### src/rtl/bram_fifo_ctrl_pkg.sv
// Shared constants for the BRAM-backed FIFO controller.
package bram_ctrl_pkg;

  localparam int unsigned DEF_ADDR_W = 8;
  localparam int unsigned DEF_DATA_W = 32;
  localparam int unsigned DEF_DEPTH  = 2 ** DEF_ADDR_W;
  localparam int unsigned SKID_DEPTH = 2;
  localparam int unsigned RD_LAT     = 1;

endpackage

### src/rtl/bram_fifo_ctrl_if.sv
// Stream-in, stream-out and BRAM-port bundle of the FIFO controller.
interface bram_fifo_ctrl_if
  import bram_ctrl_pkg::*;
#(
  parameter int unsigned ADDR_W = DEF_ADDR_W,
  parameter int unsigned DATA_W = DEF_DATA_W
);

  logic              s_valid;
  logic [DATA_W-1:0] s_data;
  logic              s_ready;
  logic              m_valid;
  logic [DATA_W-1:0] m_data;
  logic              m_ready;
  logic              bram_wr_en;
  logic [ADDR_W-1:0] bram_wr_addr;
  logic [DATA_W-1:0] bram_wr_data;
  logic              bram_rd_en;
  logic [ADDR_W-1:0] bram_rd_addr;
  logic [DATA_W-1:0] bram_rd_data;

  // Controller side.
  modport slave (
    input  s_valid, s_data, m_ready, bram_rd_data,
    output s_ready, m_valid, m_data,
    output bram_wr_en, bram_wr_addr, bram_wr_data, bram_rd_en, bram_rd_addr
  );

  // Producer, consumer and BRAM side.
  modport master (
    output s_valid, s_data, m_ready, bram_rd_data,
    input  s_ready, m_valid, m_data,
    input  bram_wr_en, bram_wr_addr, bram_wr_data, bram_rd_en, bram_rd_addr
  );

endinterface

### src/rtl/bram_fifo_ctrl_rd_skid.sv
// Two-entry first-word-fall-through register buffer catching BRAM read returns.
module bram_rd_skid
  import bram_ctrl_pkg::*;
#(
  parameter int unsigned DATA_W = DEF_DATA_W
) (
  input  logic              clk,
  input  logic              rst,
  input  logic              push,
  input  logic [DATA_W-1:0] push_data,
  input  logic              pop,
  output logic [1:0]        cnt,
  output logic              valid,
  output logic [DATA_W-1:0] head
);

  logic [DATA_W-1:0] ent0_q, ent0_d, ent1_q, ent1_d;
  logic [1:0]        cnt_q, cnt_d;

  assign cnt   = cnt_q;
  assign valid = (cnt_q != 2'd0);
  assign head  = ent0_q;

  // Entry 0 is always the head; a pop shifts entry 1 down.
  always_comb begin
    ent0_d = ent0_q;
    ent1_d = ent1_q;
    cnt_d  = cnt_q;
    case ({push, pop})
      2'b10: begin
        if (cnt_q == 2'd0) ent0_d = push_data;
        else               ent1_d = push_data;
        cnt_d = cnt_q + 2'd1;
      end
      2'b01: begin
        ent0_d = ent1_q;
        cnt_d  = cnt_q - 2'd1;
      end
      2'b11: begin
        if (cnt_q == 2'd1) begin
          ent0_d = push_data;
        end else begin
          ent0_d = ent1_q;
          ent1_d = push_data;
        end
      end
      default: ;
    endcase
  end

  always_ff @(posedge clk) begin
    if (rst) cnt_q <= 2'd0;
    else     cnt_q <= cnt_d;
  end

  always_ff @(posedge clk) begin
    ent0_q <= ent0_d;
    ent1_q <= ent1_d;
  end

endmodule

### src/rtl/bram_fifo_ctrl.sv
// FIFO sequencer for an external 256x32 simple-dual-port BRAM with FWFT output.
// Optional BRAM_FIFO_STATUS_EN adds fill_lvl and ovf_sticky status outputs.
module bram_fifo_ctrl
  import bram_ctrl_pkg::*;
#(
  parameter int unsigned ADDR_W = DEF_ADDR_W,
  parameter int unsigned DATA_W = DEF_DATA_W
) (
  input  logic              clk,
  input  logic              rst,
  bram_fifo_ctrl_if.slave   bus
`ifdef BRAM_FIFO_STATUS_EN
  ,
  output logic [ADDR_W+1:0] fill_lvl,
  output logic              ovf_sticky
`endif
);

  localparam int unsigned DEPTH = 2 ** ADDR_W;
  localparam logic [ADDR_W:0] CNT_FULL = (ADDR_W + 1)'(DEPTH);
  localparam logic [ADDR_W:0] CNT_ONE  = (ADDR_W + 1)'(1);

  logic [ADDR_W-1:0] wptr_q, wptr_d, rptr_q, rptr_d;
  logic [ADDR_W:0]   bram_cnt_q, bram_cnt_d;
  logic              rd_pend_q;
  logic [1:0]        skid_cnt;
  logic              skid_valid;
  logic [DATA_W-1:0] skid_head;
  logic              wr_acc, rd_iss, pop;

  assign bus.s_ready = !rst && (bram_cnt_q != CNT_FULL);
  assign wr_acc      = bus.s_valid && bus.s_ready;
  assign bus.m_valid = !rst && skid_valid;
  assign bus.m_data  = skid_head;
  assign pop         = bus.m_valid && bus.m_ready;

  // Issue only if the return still fits: skid_cnt + rd_pend + 1 - pop <= 2.
  assign rd_iss = !rst && (bram_cnt_q != '0) &&
                  (({1'b0, skid_cnt} + {2'b00, rd_pend_q}) <= (3'd1 + {2'b00, pop}));

  assign bus.bram_wr_en   = wr_acc;
  assign bus.bram_wr_addr = wptr_q;
  assign bus.bram_wr_data = bus.s_data;
  assign bus.bram_rd_en   = rd_iss;
  assign bus.bram_rd_addr = rptr_q;

  always_comb begin
    wptr_d     = wr_acc ? wptr_q + ADDR_W'(1) : wptr_q;
    rptr_d     = rd_iss ? rptr_q + ADDR_W'(1) : rptr_q;
    bram_cnt_d = bram_cnt_q;
    if (wr_acc && !rd_iss)      bram_cnt_d = bram_cnt_q + CNT_ONE;
    else if (!wr_acc && rd_iss) bram_cnt_d = bram_cnt_q - CNT_ONE;
  end

  always_ff @(posedge clk) begin
    if (rst) begin
      wptr_q     <= '0;
      rptr_q     <= '0;
      bram_cnt_q <= '0;
      rd_pend_q  <= 1'b0;
    end else begin
      wptr_q     <= wptr_d;
      rptr_q     <= rptr_d;
      bram_cnt_q <= bram_cnt_d;
      rd_pend_q  <= rd_iss;
    end
  end

  // Reset clears the skid, so a read returning during reset is dropped.
  bram_rd_skid #(
    .DATA_W (DATA_W)
  ) u_skid (
    .clk       (clk),
    .rst       (rst),
    .push      (rd_pend_q),
    .push_data (bus.bram_rd_data),
    .pop       (pop),
    .cnt       (skid_cnt),
    .valid     (skid_valid),
    .head      (skid_head)
  );

`ifdef BRAM_FIFO_STATUS_EN
  logic [ADDR_W+1:0] fill_lvl_q, fill_lvl_d;
  logic [1:0]        skid_cnt_d;
  logic              ovf_q;

  always_comb begin
    skid_cnt_d = skid_cnt + {1'b0, rd_pend_q} - {1'b0, pop};
    fill_lvl_d = {1'b0, bram_cnt_d} + {{ADDR_W{1'b0}}, skid_cnt_d} +
                 {{(ADDR_W + 1){1'b0}}, rd_iss};
  end

  always_ff @(posedge clk) begin
    if (rst) begin
      fill_lvl_q <= '0;
      ovf_q      <= 1'b0;
    end else begin
      fill_lvl_q <= fill_lvl_d;
      if (bus.s_valid && !bus.s_ready) ovf_q <= 1'b1;
    end
  end

  assign fill_lvl   = fill_lvl_q;
  assign ovf_sticky = ovf_q;
`endif

endmodule
### src/flat_wrapper.sv
// flat-port wrapper written by rule: the top's interface ports become plain ports
module bram_fifo_ctrl_flat import bram_ctrl_pkg::*;
#(
  parameter int unsigned ADDR_W = DEF_ADDR_W,
  parameter int unsigned DATA_W = DEF_DATA_W
)
  (clk, rst, bus_s_valid, bus_s_data, bus_m_ready, bus_bram_rd_data, bus_s_ready, bus_m_valid, bus_m_data, bus_bram_wr_en, bus_bram_wr_addr, bus_bram_wr_data, bus_bram_rd_en, bus_bram_rd_addr);
  bram_fifo_ctrl_if #(.ADDR_W(ADDR_W), .DATA_W(DATA_W)) bus_i ();
  input  logic clk;
  input  logic rst;
  input wire logic [$bits(bus_i.s_valid)-1:0] bus_s_valid;
  input wire logic [$bits(bus_i.s_data)-1:0] bus_s_data;
  input wire logic [$bits(bus_i.m_ready)-1:0] bus_m_ready;
  input wire logic [$bits(bus_i.bram_rd_data)-1:0] bus_bram_rd_data;
  output wire logic [$bits(bus_i.s_ready)-1:0] bus_s_ready;
  output wire logic [$bits(bus_i.m_valid)-1:0] bus_m_valid;
  output wire logic [$bits(bus_i.m_data)-1:0] bus_m_data;
  output wire logic [$bits(bus_i.bram_wr_en)-1:0] bus_bram_wr_en;
  output wire logic [$bits(bus_i.bram_wr_addr)-1:0] bus_bram_wr_addr;
  output wire logic [$bits(bus_i.bram_wr_data)-1:0] bus_bram_wr_data;
  output wire logic [$bits(bus_i.bram_rd_en)-1:0] bus_bram_rd_en;
  output wire logic [$bits(bus_i.bram_rd_addr)-1:0] bus_bram_rd_addr;
  assign bus_i.s_valid = bus_s_valid;
  assign bus_i.s_data = bus_s_data;
  assign bus_i.m_ready = bus_m_ready;
  assign bus_i.bram_rd_data = bus_bram_rd_data;
  assign bus_s_ready = bus_i.s_ready;
  assign bus_m_valid = bus_i.m_valid;
  assign bus_m_data = bus_i.m_data;
  assign bus_bram_wr_en = bus_i.bram_wr_en;
  assign bus_bram_wr_addr = bus_i.bram_wr_addr;
  assign bus_bram_wr_data = bus_i.bram_wr_data;
  assign bus_bram_rd_en = bus_i.bram_rd_en;
  assign bus_bram_rd_addr = bus_i.bram_rd_addr;
  bram_fifo_ctrl #(.ADDR_W(ADDR_W), .DATA_W(DATA_W)) u_core (.clk(clk), .rst(rst), .bus(bus_i));
endmodule
### config.mk
export PLATFORM = ihp-sg13g2
export DESIGN_NAME = bram_fifo_ctrl_flat
export DESIGN_NICKNAME = d
export VERILOG_FILES = /design/src/rtl/bram_fifo_ctrl_pkg.sv /design/src/rtl/bram_fifo_ctrl_if.sv /design/src/rtl/bram_fifo_ctrl_rd_skid.sv /design/src/rtl/bram_fifo_ctrl.sv /design/src/flat_wrapper.sv
export SDC_FILE = /design/constraint.sdc
export NUM_CORES = 1
export LEC_CHECK = 0
export BUFFER_PORTS_ARGS = -buffer_cell sg13g2_buf_2
export CAP_MARGIN = 0
export CORE_AREA = 24 24 125 178
export DETAILED_ROUTE_END_ITERATION = 10
export DIE_AREA = 0 0 149 202
export GPL_TIMING_DRIVEN = 0
export PLACE_DENSITY = 0.95
export SYNTH_ARGS = -nofsm -noshare
export SYNTH_HDL_FRONTEND = slang
export SYNTH_HIERARCHICAL = 1
export SYNTH_SLANG_ARGS = --single-unit
### constraint.sdc
create_clock -name clk -period 2.75 [get_ports clk]
set_input_delay 0.4125 -clock clk [delete_from_list [all_inputs] [get_ports clk]]
set_output_delay 0.4125 -clock clk [all_outputs]
set_load 0.03 [all_outputs]
== Word level (Yosys, flattened, before mapping) ==
Index checks and enable logic that the tools add are counted.
Storage, ports and cells
  flip-flop bits (word level): 92
  bits of input ports: 68
  output and inout port bits: 84
  logic and storage cells: 53
Operators by class
  $add $sub $neg: 8
  order comparisons: 1
  equal/unequal tests: 8
  multiplexer cells: 9
  reduce and logical (&&, ||, !) cells: 20
Operators with widths (count)
  2-to-1 mux 32 bit: 4
  case mux 32 bit (3 select lines): 1
  case mux 32 bit (2 select lines): 1
  2-to-1 mux 9 bit: 2
  adder 8 x 1 -> 8 bit, second input constant: 2
  adder 9 x 1 -> 9 bit, second input constant: 1
  != test 9 bit, second input constant: 1
  nonzero test 9 bit: 1
  subtractor 9 x 1 -> 9 bit, second input constant: 1
  logical AND 1 bit: 8
  nonzero test 2 bit: 4
  != test 2 bit, second input constant: 3
  == test 2 x 1 -> 1 bit, second input constant: 2
  == test 2 bit, second input constant: 2
  case mux 2 bit (2 select lines): 1
  adder 2 x 1 -> 3 bit: 1
  less-or-equal comparator 3 bit: 1
  zero test 1 bit: 3
  AND reduction 3 bit: 1
  nonzero test 3 bit: 1
  adder 1 x 1 -> 2 bit, first input constant: 1
  adder 2 x 1 -> 2 bit, second input constant: 1
  zero test 2 bit: 1
  AND reduction 2 bit: 1
  subtractor 2 x 1 -> 2 bit, second input constant: 1

== Longest topological paths before layout ==
Gate-level depths: netlist of run 1.
  depth after elaboration: 9
  depth in mapped cells: 9
  depth with buffers taken out: 7

== Modules after synthesis ==
Netlist of run 1, hierarchy kept.
Modules (own cells, without submodules)
  bram_rd_skid: instances 1, cells each 188, area each 5415.9 um^2, sequential area each 3233.3 um^2
  bram_fifo_ctrl: instances 1, cells each 205, area each 3111.7 um^2, sequential area each 1273.7 um^2

== Worst setup path after synthesis of run 1 ==
No wires, ideal clock.
  path kind: in2reg
  start point: in rst
  end point: reg u_core.u_skid.ent1_q[0]
  library setup time: 122 ps
  arrival: 1586 ps
  required time: 2628 ps
  path slack: 1042 ps
  cell stages on the path: 9
  path buffers: 4
  cell sequence: buf_1 > nor2b_1 > and2_1 > buf_8 > xor2_1 > o21ai_1 > buf_8 > buf_16 > mux2_1
Between the ends
  cells in the longest elaborated chain, start to end: 6
  elaborated cells between the ends (all ways): 10
  classes of those cells: 4 x eq/ne; 1 x mux; 5 x reduce/logical
RTL lines
  start: declaration: line flat_wrapper.sv:10  | input logic rst;
  zero test 1 bit *: line bram_fifo_ctrl.sv:33  | assign bus.m_valid = !rst && skid_valid;
  logical AND 1 bit *: line bram_fifo_ctrl.sv:33
  net bus_m_valid: line flat_wrapper.sv:16  | output wire logic [$bits(bus_i.m_valid)-1:0] bus_m_valid;
  logical AND 1 bit *: line bram_fifo_ctrl.sv:35  | assign pop = bus.m_valid && bus.m_ready;
  net u_core.pop: line bram_fifo_ctrl.sv:29  | logic wr_acc, rd_iss, pop;
  == test 2 bit: line bram_fifo_ctrl_rd_skid.sv:29  | case ({push, pop})
  != test 2 bit (no line) or nonzero test 2 bit (tied branches)
  AND reduction 3 bit (no line)
  end signal: assignment: line bram_fifo_ctrl_rd_skid.sv:58  | ent1_q <= ent1_d;
  end: declaration: line bram_fifo_ctrl_rd_skid.sv:17  | logic [DATA_W-1:0] ent0_q, ent0_d, ent1_q, ent1_d;
The timed path passes the listed nets; every way through them passes the cells marked *.
A chain may end at the register's enable or synchronous reset.

== Worst setup path in the final report of run 1 ==
  start point: reg u_core.bram_cnt_q[0]
  end point: out bus_s_ready
Between the ends
  cells in the longest elaborated chain, start to end: 2
RTL lines
  start: declaration: line bram_fifo_ctrl.sv:24  | logic [ADDR_W:0] bram_cnt_q, bram_cnt_d;
  start signal: assignment: line bram_fifo_ctrl.sv:64  | bram_cnt_q <= bram_cnt_d;
  != test 9 bit: line bram_fifo_ctrl.sv:31  | assign bus.s_ready = !rst && (bram_cnt_q != CNT_FULL);
  logical AND 1 bit: line bram_fifo_ctrl.sv:31
  end: declaration: line flat_wrapper.sv:15  | output wire logic [$bits(bus_i.s_ready)-1:0] bus_s_ready;
No other way between the ends.

==> results of run 1 <==
through the flow:
| step | power, W | util (%) | std cells | instance area [um^2] | hold WS, ns |
|---|---|---|---|---|---|
| detailed placement | 0.004868 | 68.08 | 618 | 10380 | 0.3112 |
| global placement | 0.004748 | 67.32 | 602 | 10260 | 0.3086 |
| CTS | 0.006169 | 73.14 | 639 | 11150 | 0.2465 |
| floorplan | 0.004323 | - | 483 | 9181 | 0.2991 |
| global route | 0.006379 | 73.14 | 639 | 11150 | 0.2567 |
| finish | 0.006127 | 73.14 | 639 | 11150 | 0.2606 |
state kept, by name, summed over array words and instances, names as in the netlist:
register	cells
u_core/bram_cnt_q	9
u_core/bus.bram_rd_addr	8
u_core/bus.bram_wr_addr	8
u_core/rd_pend_q	1
u_core/u_skid/cnt	2
u_core/u_skid/ent1_q	32
u_core/u_skid/head	32
area by class of cell:
cell class / instances / area (um^2)
Sequential cell: 92 / 4507
Fill cell: 636 / 4093
Multi-Input combinational cell: 238 / 3320
Inverter: 9 / 61.69
Timing Repair Buffer: 135 / 1196
Clock inverter: 4 / 21.77
Clock buffer: 17 / 749.3
Buffer: 52 / 624.2
Tie cell: 92 / 667.7
cell families after synthesis:
kind of cell	after synthesis
flip-flops	92
XOR/XNOR	13
AND/OR/NAND/NOR	94
AO/OA/AOI/OAI	21
other	2
multiplexers	110
buffers and inverters	61
synth_stat cells, types with 2 or more instances:
library cell	instances
buf_1	40
dfrbpq_1	92
nand3_1	13
nor2b_1	8
and2_1	7
mux2_2	2
nor2_1	23
or4_1	3
nand2b_1	2
buf_16	3
xnor2_1	7
and3_1	5
a22oi_1	2
buf_8	8
o21ai_1	9
and4_1	2
and4_2	2
nand4_1	8
nor4_1	4
a21o_1	4
tiehi	2
mux2_1	108
or3_1	2
or2_1	2
a21oi_1	4
inv_1	8
nand2_1	9
xor2_1	6
metal layers:
layer	track usage, %	vias up	wire length [um]
Metal5	0	-	0
Metal4	0	0	413
Metal3	10.76	88	6473
Metal2	23.19	1593	10940
Metal1	-	1818	-
where the power goes:
part / internal, W / switching, W
registers: 0.00259 / 0.000215
logic: 0.00113 / 0.000920
clock network: 0.000874 / 0.000399
critical path: cells and delay by family (launching register included):
| kind | cells | cell delay, ns |
|---|---|---|
| flops | 1 | 0.18 |
| simple gates | 3 | 0.55 |
| buf+inv | 5 | 0.59 |
final timing paths:
| kind | start | slack, ns | depth (start not counted) | end |
|---|---|---|---|---|
| max reg2reg | u_core/u_skid/cnt[1] | 0.99 | 10 | u_core/u_skid/ent1_q[3] |
| min reg2reg | u_core/u_skid/ent1_q[25] | 0.32 | 1 | u_core/u_skid/ent1_q[25] |
| min | rst | 0.26 | 2 | u_core/u_skid/cnt[0] |
| max | u_core/bram_cnt_q[0] | 0.73 | 8 | bus_s_ready |
==> summary.txt, run 1 <==
Outcome
  • Status: complete, but fails checks
  • Failing checks: fanout limit

Timing
  • Slew margin rel.: 83.91%
  • Worst Skew: 0.007681 ns
  • Max-fanout violation count: 1
  • Final Cycle Share: 73.38%
  • RSZ-0062 raised after global routing: false
  • Final min period: 2.018 ns
  • Fmax: 495.5 MHz
  • Final slew viol count: 0
  • Slew @ Worst Pin: 0.4033 ns
  • Setup ws final: 0.7320 ns
  • # setup viols final: 0
  • Final Hold Vio Count: 0
  • Setup TNS: 0 ns

Route
  • Post-DRT Antenna Nets: 0
  • Routed wire per std cell: 27.90 um
  • DR vias: 3499
  • Pre-antenna DRT Iters: 4
  • Drt total wl: 17830 um
  • Initial drt markers: 206
  • Residual DRC: 0
  • Via density per instance: 5.476

Synthesis
  • Synth Register Bits: 92
  • Syn avg cell area: 21.70 um^2
  • Leading area contributor after synthesis: dfrbpq_1
  • Post-synthesis simple-gate area fraction: 10.70%
  • Ys Warns: 5
  • Largest family of logic cells by synthesized area: multiplexers
  • XOR/XNOR Fraction of Synth Area: 2.213%
  • Sequential share of the synthesized area: 52.85%
  • Synth top area cells: dfrbpq_1 (53%), mux2_1 (23%), buf_1 (3.4%), buf_8 (2.2%), nor2_1 (2.0%)
  • Post-Syn Instances: 393
  • Top cell type's share of synthesized area: 52.85%
  • Unique cell type count in the Yosys netlist: 36
  • Post-synthesis mux area share: 23.45%
  • Post-synthesis compound-gate area fraction: 2.574%
  • Top_reg_cell synth: dfrbpq_1
  • Netlist Area Pre-Place: 8528 um^2

Floorplan
  • IO Count: 152
  • Initial core utilization: 55.95%
  • DIE WIDTH: 149 um
  • Row count: 40
  • Number of well taps: 0
  • Total Die Area: 30100 um^2
  • Die Span Y: 202 um
  • Core Area: 15240 um^2

Clocking
  • Max Root-Sink Buffers: 2
  • Setup bufs post-CTS: 0
  • Number of H-tree levels: 4
  • Root Driver: buf_8
  • Post-CTS sizing: 0
  • Worst-Skew Late Latency: 0.30 ns
  • CTS sink cnt: 92
  • Clock transition at path regs: 0.03 ns
  • Inserted Clock Buffers: 17
  • Hold-fix buffers at CTS: 0
  • CTS tree: done

Min path
  • Hold Path Class: input pin to flop

Place
  • Pre-CTS setup slack: 0.7471 ns
  • DP HPWL: 14460 um
  • I/O Buffers: 119
  • Routability cong.: 0.5707

Final layout
  • Share of layout cells above drive strength 1: 24.57%
  • Most common cell after layout, fill and taps aside: buf_2
  • Final-stage net count: 705
  • Antenna cell count: 0
  • Most frequent cells in the layout: buf_2 (120), mux2_1 (108), dfrbpq_1 (92), tiehi (92), buf_1 (56)
  • Area Overhead vs Synth: 30.72%

Power and ir drop
  • P_leak: 348.7 nW
  • Pwr dens: 549.6 nW/um^2
  • Peak supply drop: 0.01333 V

Setup path
  • Endpoint class of the critical path: output pin
  • Crit-path slowest cell: nor4_1
  • Crit path kind: flop to output pin
  • CP Launch Type: flop
  • CP required: 2.34 ns
  • Worst-path maximum fanout: 8
  • Critical Path AT: 1.61 ns
  • CP peak stage delay: 0.28 ns
  • Worst path cell trace: buf_8, buf_1, nor4_1, nand3_1, buf_2, buf_1, and2_1, buf_2

Global route
  • Gr ovfl total: 0
  • First-pass GRT wire length: 26940 um
  • Initial antenna violation count: 0
  • Number of global-route vias before repair: 3616
  • Largest net degree at the start of global routing: 17
  • GRT Overall Usage: 8.179%

Flow run
  • Max-cap violations: 0
Power figures use the tool's default switching activity.
==> run 2, diff against run 1 <==
Settings changed: CORE_AREA 24 24 125 178 to 24 24 134 192, DIE_AREA 0 0 149 202 to 0 0 158 216, PLACE_DENSITY 0.95 to 0.85.
Clock period 2.75 ns to 1.7 ns, I/O delays scaled along.
==> summary.txt, run 2 (same netlist as run 1, synthesis figures left out) <==
Place
  • Routability cong.: 0.5264
  • Cell Count Post-Placement: 618
  • I/O Buffers: 119
  • DP HPWL: 14390 um

Floorplan
  • Die Span Y: 216 um
  • Total Die Area: 34130 um^2
  • DIE WIDTH: 158 um
  • Number of well taps: 0
  • Row count: 43
  • IO Count: 152
  • Initial core utilization: 47.73%
  • Core Area: 17870 um^2

Final layout
  • Filler cells: 854
  • Most frequent cells in the layout: buf_2 (121), mux2_1 (108), tiehi (92), dfrbpq_1 (91), buf_1 (57)
  • Most common cell after layout, fill and taps aside: buf_2
  • Post-Layout Cell Count: 648
  • Antenna cell count: 0
  • Register area: 4509 um^2
  • Share of layout cells above drive strength 1: 26.39%
  • Final-stage net count: 714
  • Area Overhead vs Synth: 32.49%
  • Area of the multi-input gates: 3351 um^2

Clocking
  • CTS tree: done
  • Hold-fix buffers at CTS: 0
  • Clock transition at path regs: 0.03 ns
  • Number of H-tree levels: 4
  • Worst-Skew Late Latency: 0.30 ns
  • Inserted Clock Buffers: 17
  • CTS sink cnt: 92
  • Max Root-Sink Buffers: 2
  • Root Driver: buf_8

Setup path
  • CP required: 1.44 ns
  • Critical Path AT: 1.38 ns
  • CP Launch Type: flop
  • Crit path kind: flop to output pin
  • Endpoint class of the critical path: output pin
  • Worst-path maximum fanout: 8

Power and ir drop
  • Peak supply drop: 0.01286 V
  • Pwr dens: 887.5 nW/um^2
  • P_leak: 502.0 nW
  • Total power: 0.01003 W

Route
  • Routed wire per std cell: 27.32 um
  • Residual DRC: 0
  • Post-DRT Antenna Nets: 0
  • Metal2 Wirelength: 10530 um
  • DR vias: 3482
  • Pre-antenna DRT Iters: 4
  • Metal4 wire length: 427 um
  • DR top layer: Metal5
  • Via density per instance: 5.373
  • Metal3 WL: 6733 um
  • Initial drt markers: 205
  • Drt total wl: 17700 um

Flow run
  • Max-cap violations: 0

Min path
  • Hold Path Class: input pin to flop

Global route
  • Gr ovfl total: 0
  • Largest net degree at the start of global routing: 17
  • Initial antenna violation count: 0
  • Number of global-route vias before repair: 3714
  • GRT Overall Usage: 7.019%
  • First-pass GRT wire length: 26530 um

Timing
  • Slew margin rel.: 87.64%
  • Final Hold Vio Count: 0
  • Max-fanout violation count: 1
  • Worst Skew: 0.007840 ns
  • Slew @ Worst Pin: 0.3099 ns
  • Final min period: 1.632 ns
  • # setup viols final: 0
  • Final Cycle Share: 95.98%
  • Final slew viol count: 0
  • Fmax: 612.9 MHz

Outcome
  • Failing checks: fanout limit
  • Status: complete, but fails checks
-- run 2: area by class of cell --
type | instances | share of cell area (%)
timing repair buffer | 144 | 11.63
inverter | 9 | 0.5460
sequential | 92 | 39.91
buffer | 52 | 5.524
clock buffer | 17 | 6.632
tie | 92 | 5.910
multi-input combinational | 238 | 29.66
clock inverter | 4 | 0.1927
-- run 2: through the flow --
stage | area, um^2 | worst slack [ns] | utilization [%] | hold WS (ns) | TNS, ns
finish | 11300 | 0.06836 | 63.24 | 0.1151 | 0
global route | 11300 | -0.01887 | 63.24 | 0.1148 | -0.01887
CTS | 11200 | 0.004570 | 62.70 | 0.1118 | 0
detailed placement | 10380 | -0.1751 | 58.08 | 0.3112 | -7.400
global placement | 10260 | 0.1609 | 57.43 | 0.3087 | 0
floorplan | 9181 | 0.1499 | - | 0.2991 | 0
-- run 2: timing repair --
action	4_1_cts	5_1_grt
gates resized for setup	11	10
setup endpoints to repair	51	51
setup buffers	2	7
pin swaps	4	5
-- run 2: worst max-delay path, stage by stage, from the launching register on --
cell and delay, ns:
dfrbpq_1 0.18, buf_8 0.08, buf_2 0.11, nor4_2 0.19, nand3_1 0.10, buf_2 0.11, buf_4 0.09, and2_2 0.11
buf_4 0.10
-- run 2: final timing paths --
check | slack, ns | depth (start not counted) | start | endpoint
worst max register to register | 0.13 | 10 | u_core/u_skid/cnt[0] | u_core/u_skid/head[9]
worst min register to register | 0.32 | 1 | u_core/u_skid/ent1_q[3] | u_core/u_skid/ent1_q[3]
worst min-delay path | 0.12 | 2 | rst | u_core/u_skid/cnt[0]
worst max-delay path | 0.07 | 8 | u_core/bram_cnt_q[0] | bus_bram_wr_en
-- run 2: routing by layer --
layer,vias to the layer above,global-route usage [%]
Metal5,-,0
Metal3,85,9.774
Metal1,1834,-
Metal4,4,0.06450
Metal2,1559,19.10
-- run 2: where the power goes --
part	internal [W]	switching (W)
Clock	0.00141	0.000645
Sequential	0.00419	0.000347
Combinational	0.00193	0.00150
==> run 3, diff against run 2 <==
Settings changed: BUFFER_PORTS_ARGS -buffer_cell sg13g2_buf_2 to default, CORE_AREA 24 24 134 192 to 24 24 126 180, DIE_AREA 0 0 158 216 to 0 0 150 204, DONT_BUFFER_PORTS from default to 1, PLACE_DENSITY 0.85 to 0.84.
Clock period 1.7 ns to 1.4 ns, I/O delays scaled along.
==> summary.txt, run 3 (same netlist as run 1, synthesis figures left out) <==
Outcome
  • Status: complete, but fails checks
  • Failing checks: fanout limit, setup timing

Timing
  • Worst Skew: 0.006603 ns
  • # setup viols final: 66
  • Max-fanout violation count: 1
  • WHS: 0.04324 ns
  • Setup ws final: -0.1923 ns
  • RSZ-0062 raised after global routing: true
  • Final Cycle Share: 113.7%
  • Slew @ Worst Pin: 0.2445 ns
  • Fmax: 628.0 MHz
  • Final slew viol count: 0
  • Final min period: 1.592 ns
  • Final Hold Vio Count: 0
  • Setup TNS: -8.121 ns
  • Slew margin rel.: 90.25%

Final layout
  • Final core occ: 71.91%
  • Final-stage net count: 634
  • Share of layout cells above drive strength 1: 12.09%
  • Most frequent cells in the layout: mux2_1 (108), tiehi (92), buf_1 (90), dfrbpq_1 (89), buf_16 (29)
  • Fin area: 11060 um^2
  • Most common cell after layout, fill and taps aside: mux2_1
  • Area Overhead vs Synth: 29.74%
  • Antenna cell count: 0

Global route
  • Number of global-route vias before repair: 3417
  • First-pass GRT wire length: 25790 um
  • Initial antenna violation count: 0
  • Gr ovfl total: 0
  • GRT Overall Usage: 7.760%
  • Largest net degree at the start of global routing: 17

Setup path
  • CP Launch Type: flop
  • CP required: 1.57 ns
  • Crit path kind: flop to flop
  • Endpoint class of the critical path: flop
  • Path depth of the worst reg2reg path: 11
  • FF-to-FF setup slack: -0.19 ns
  • Worst r2r src: u_core/u_skid/cnt[1]
  • Critical path launch point: u_core/u_skid/cnt[1]
  • Critical Path AT: 1.76 ns
  • Worst-path maximum fanout: 8
  • Reg-to-Reg End: u_core/u_skid/ent1_q[23]

Floorplan
  • Row count: 40
  • Total Die Area: 30600 um^2
  • Die Span Y: 204 um
  • DIE WIDTH: 150 um
  • Number of well taps: 0
  • IO Count: 152
  • Initial core utilization: 55.42%
  • Core Area: 15390 um^2

Min path
  • Worst Hold Depth: 1
  • Hold endpoint: u_core/u_skid/ent1_q[0]
  • Worst Min Path Start: bus_bram_rd_data[0]
  • Hold Path Class: input pin to flop

Route
  • Metal3 WL: 6768 um
  • Routed wire per std cell: 30.58 um
  • Metal2 Wirelength: 10470 um
  • Pre-antenna DRT Iters: 6
  • Residual DRC: 0
  • Post-DRT Antenna Nets: 0
  • Via density per instance: 5.713
  • Initial drt markers: 171
  • DR top layer: Metal4
  • Metal4 wire length: 465 um
  • Drt total wl: 17710 um
  • DR vias: 3308

Clocking
  • Max Root-Sink Buffers: 2
  • CTS sink cnt: 92
  • Number of H-tree levels: 4
  • Worst-Skew Late Latency: 0.29 ns
  • Inserted Clock Buffers: 17
  • CTS tree: done
  • Clock transition at path regs: 0.03 ns
  • Root Driver: buf_8

Flow run
  • Max-cap violations: 0

Place
  • DP HPWL: 13480 um
  • Post-place instance area: 9304 um^2
  • I/O Buffers: 0
  • Routability cong.: 0.5154

Power and ir drop
  • P_leak: 369.8 nW
  • Peak supply drop: 0.01105 V
  • Pwr dens: 1156 nW/um^2
## run 3: worst max-delay path by stage
stage                               endpoint  slack, ns  cells after the start
global placement      u_core/u_skid/head[15]      -0.13                      7
floorplan            u_core/u_skid/ent1_q[0]      0.008                      9
finish              u_core/u_skid/ent1_q[23]      -0.19                     11
CTS                  u_core/u_skid/ent1_q[5]      -0.11                     10
global route         u_core/u_skid/ent1_q[4]      -0.28                     11
detailed placement   u_core/u_skid/ent1_q[5]      -0.46                     10
## run 3: metal layers
metal / GRT usage [%] / up-vias
Metal3: 10.97 / 85
Metal2: 21.06 / 1522
Metal4: 0.01469 / 0
Metal1: - / 1701
Metal5: 0 / -
## run 3: per-stage QoR
step	instances	worst slack [ns]	power, W
2_1_floorplan	483	0.007709	0.008502
3_3_place_gp	483	-0.1319	0.008984
3_5_place_dp	499	-0.4555	0.009167
4_1_cts	561	-0.1105	0.01255
5_1_grt	579	-0.2833	0.01328
6_report	579	-0.1923	0.01279
## run 3: repair_timing
action,4_1_cts,5_1_grt
pin swaps,12,14
endpoints found under the hold margin,1,0
gates resized for setup,45,26
setup buffers,29,22
endpoints found under the setup margin,81,73
cloned,0,0
hold buffers,1,0
## run 3: final cells by class
type	instances	area [um^2]
timing repair buffer	65	932.6
multi-input combinational	238	3349
clock buffer	28	829.2
fill	624	4322
tie	92	667.7
sequential	92	4512
buffer	51	689.5
inverter	9	61.69
clock inverter	4	21.77
## run 3: worst max-delay path: stages, from the launching register on
cell and delay, ns:
dfrbpq_2 0.19, or2_1 0.08, nor2b_2 0.24, and2_1 0.16
buf_8 0.08, xor2_1 0.07, buf_1 0.09, o21ai_1 0.12
buf_8 0.13, buf_16 0.08, buf_16 0.07, mux2_1 0.16
## run 3: report_power, final
part,internal [W],switching (W)
Combinational,0.00272,0.00139
Clock,0.00181,0.000823
Sequential,0.00510,0.000957
Total,0.00962,0.00317
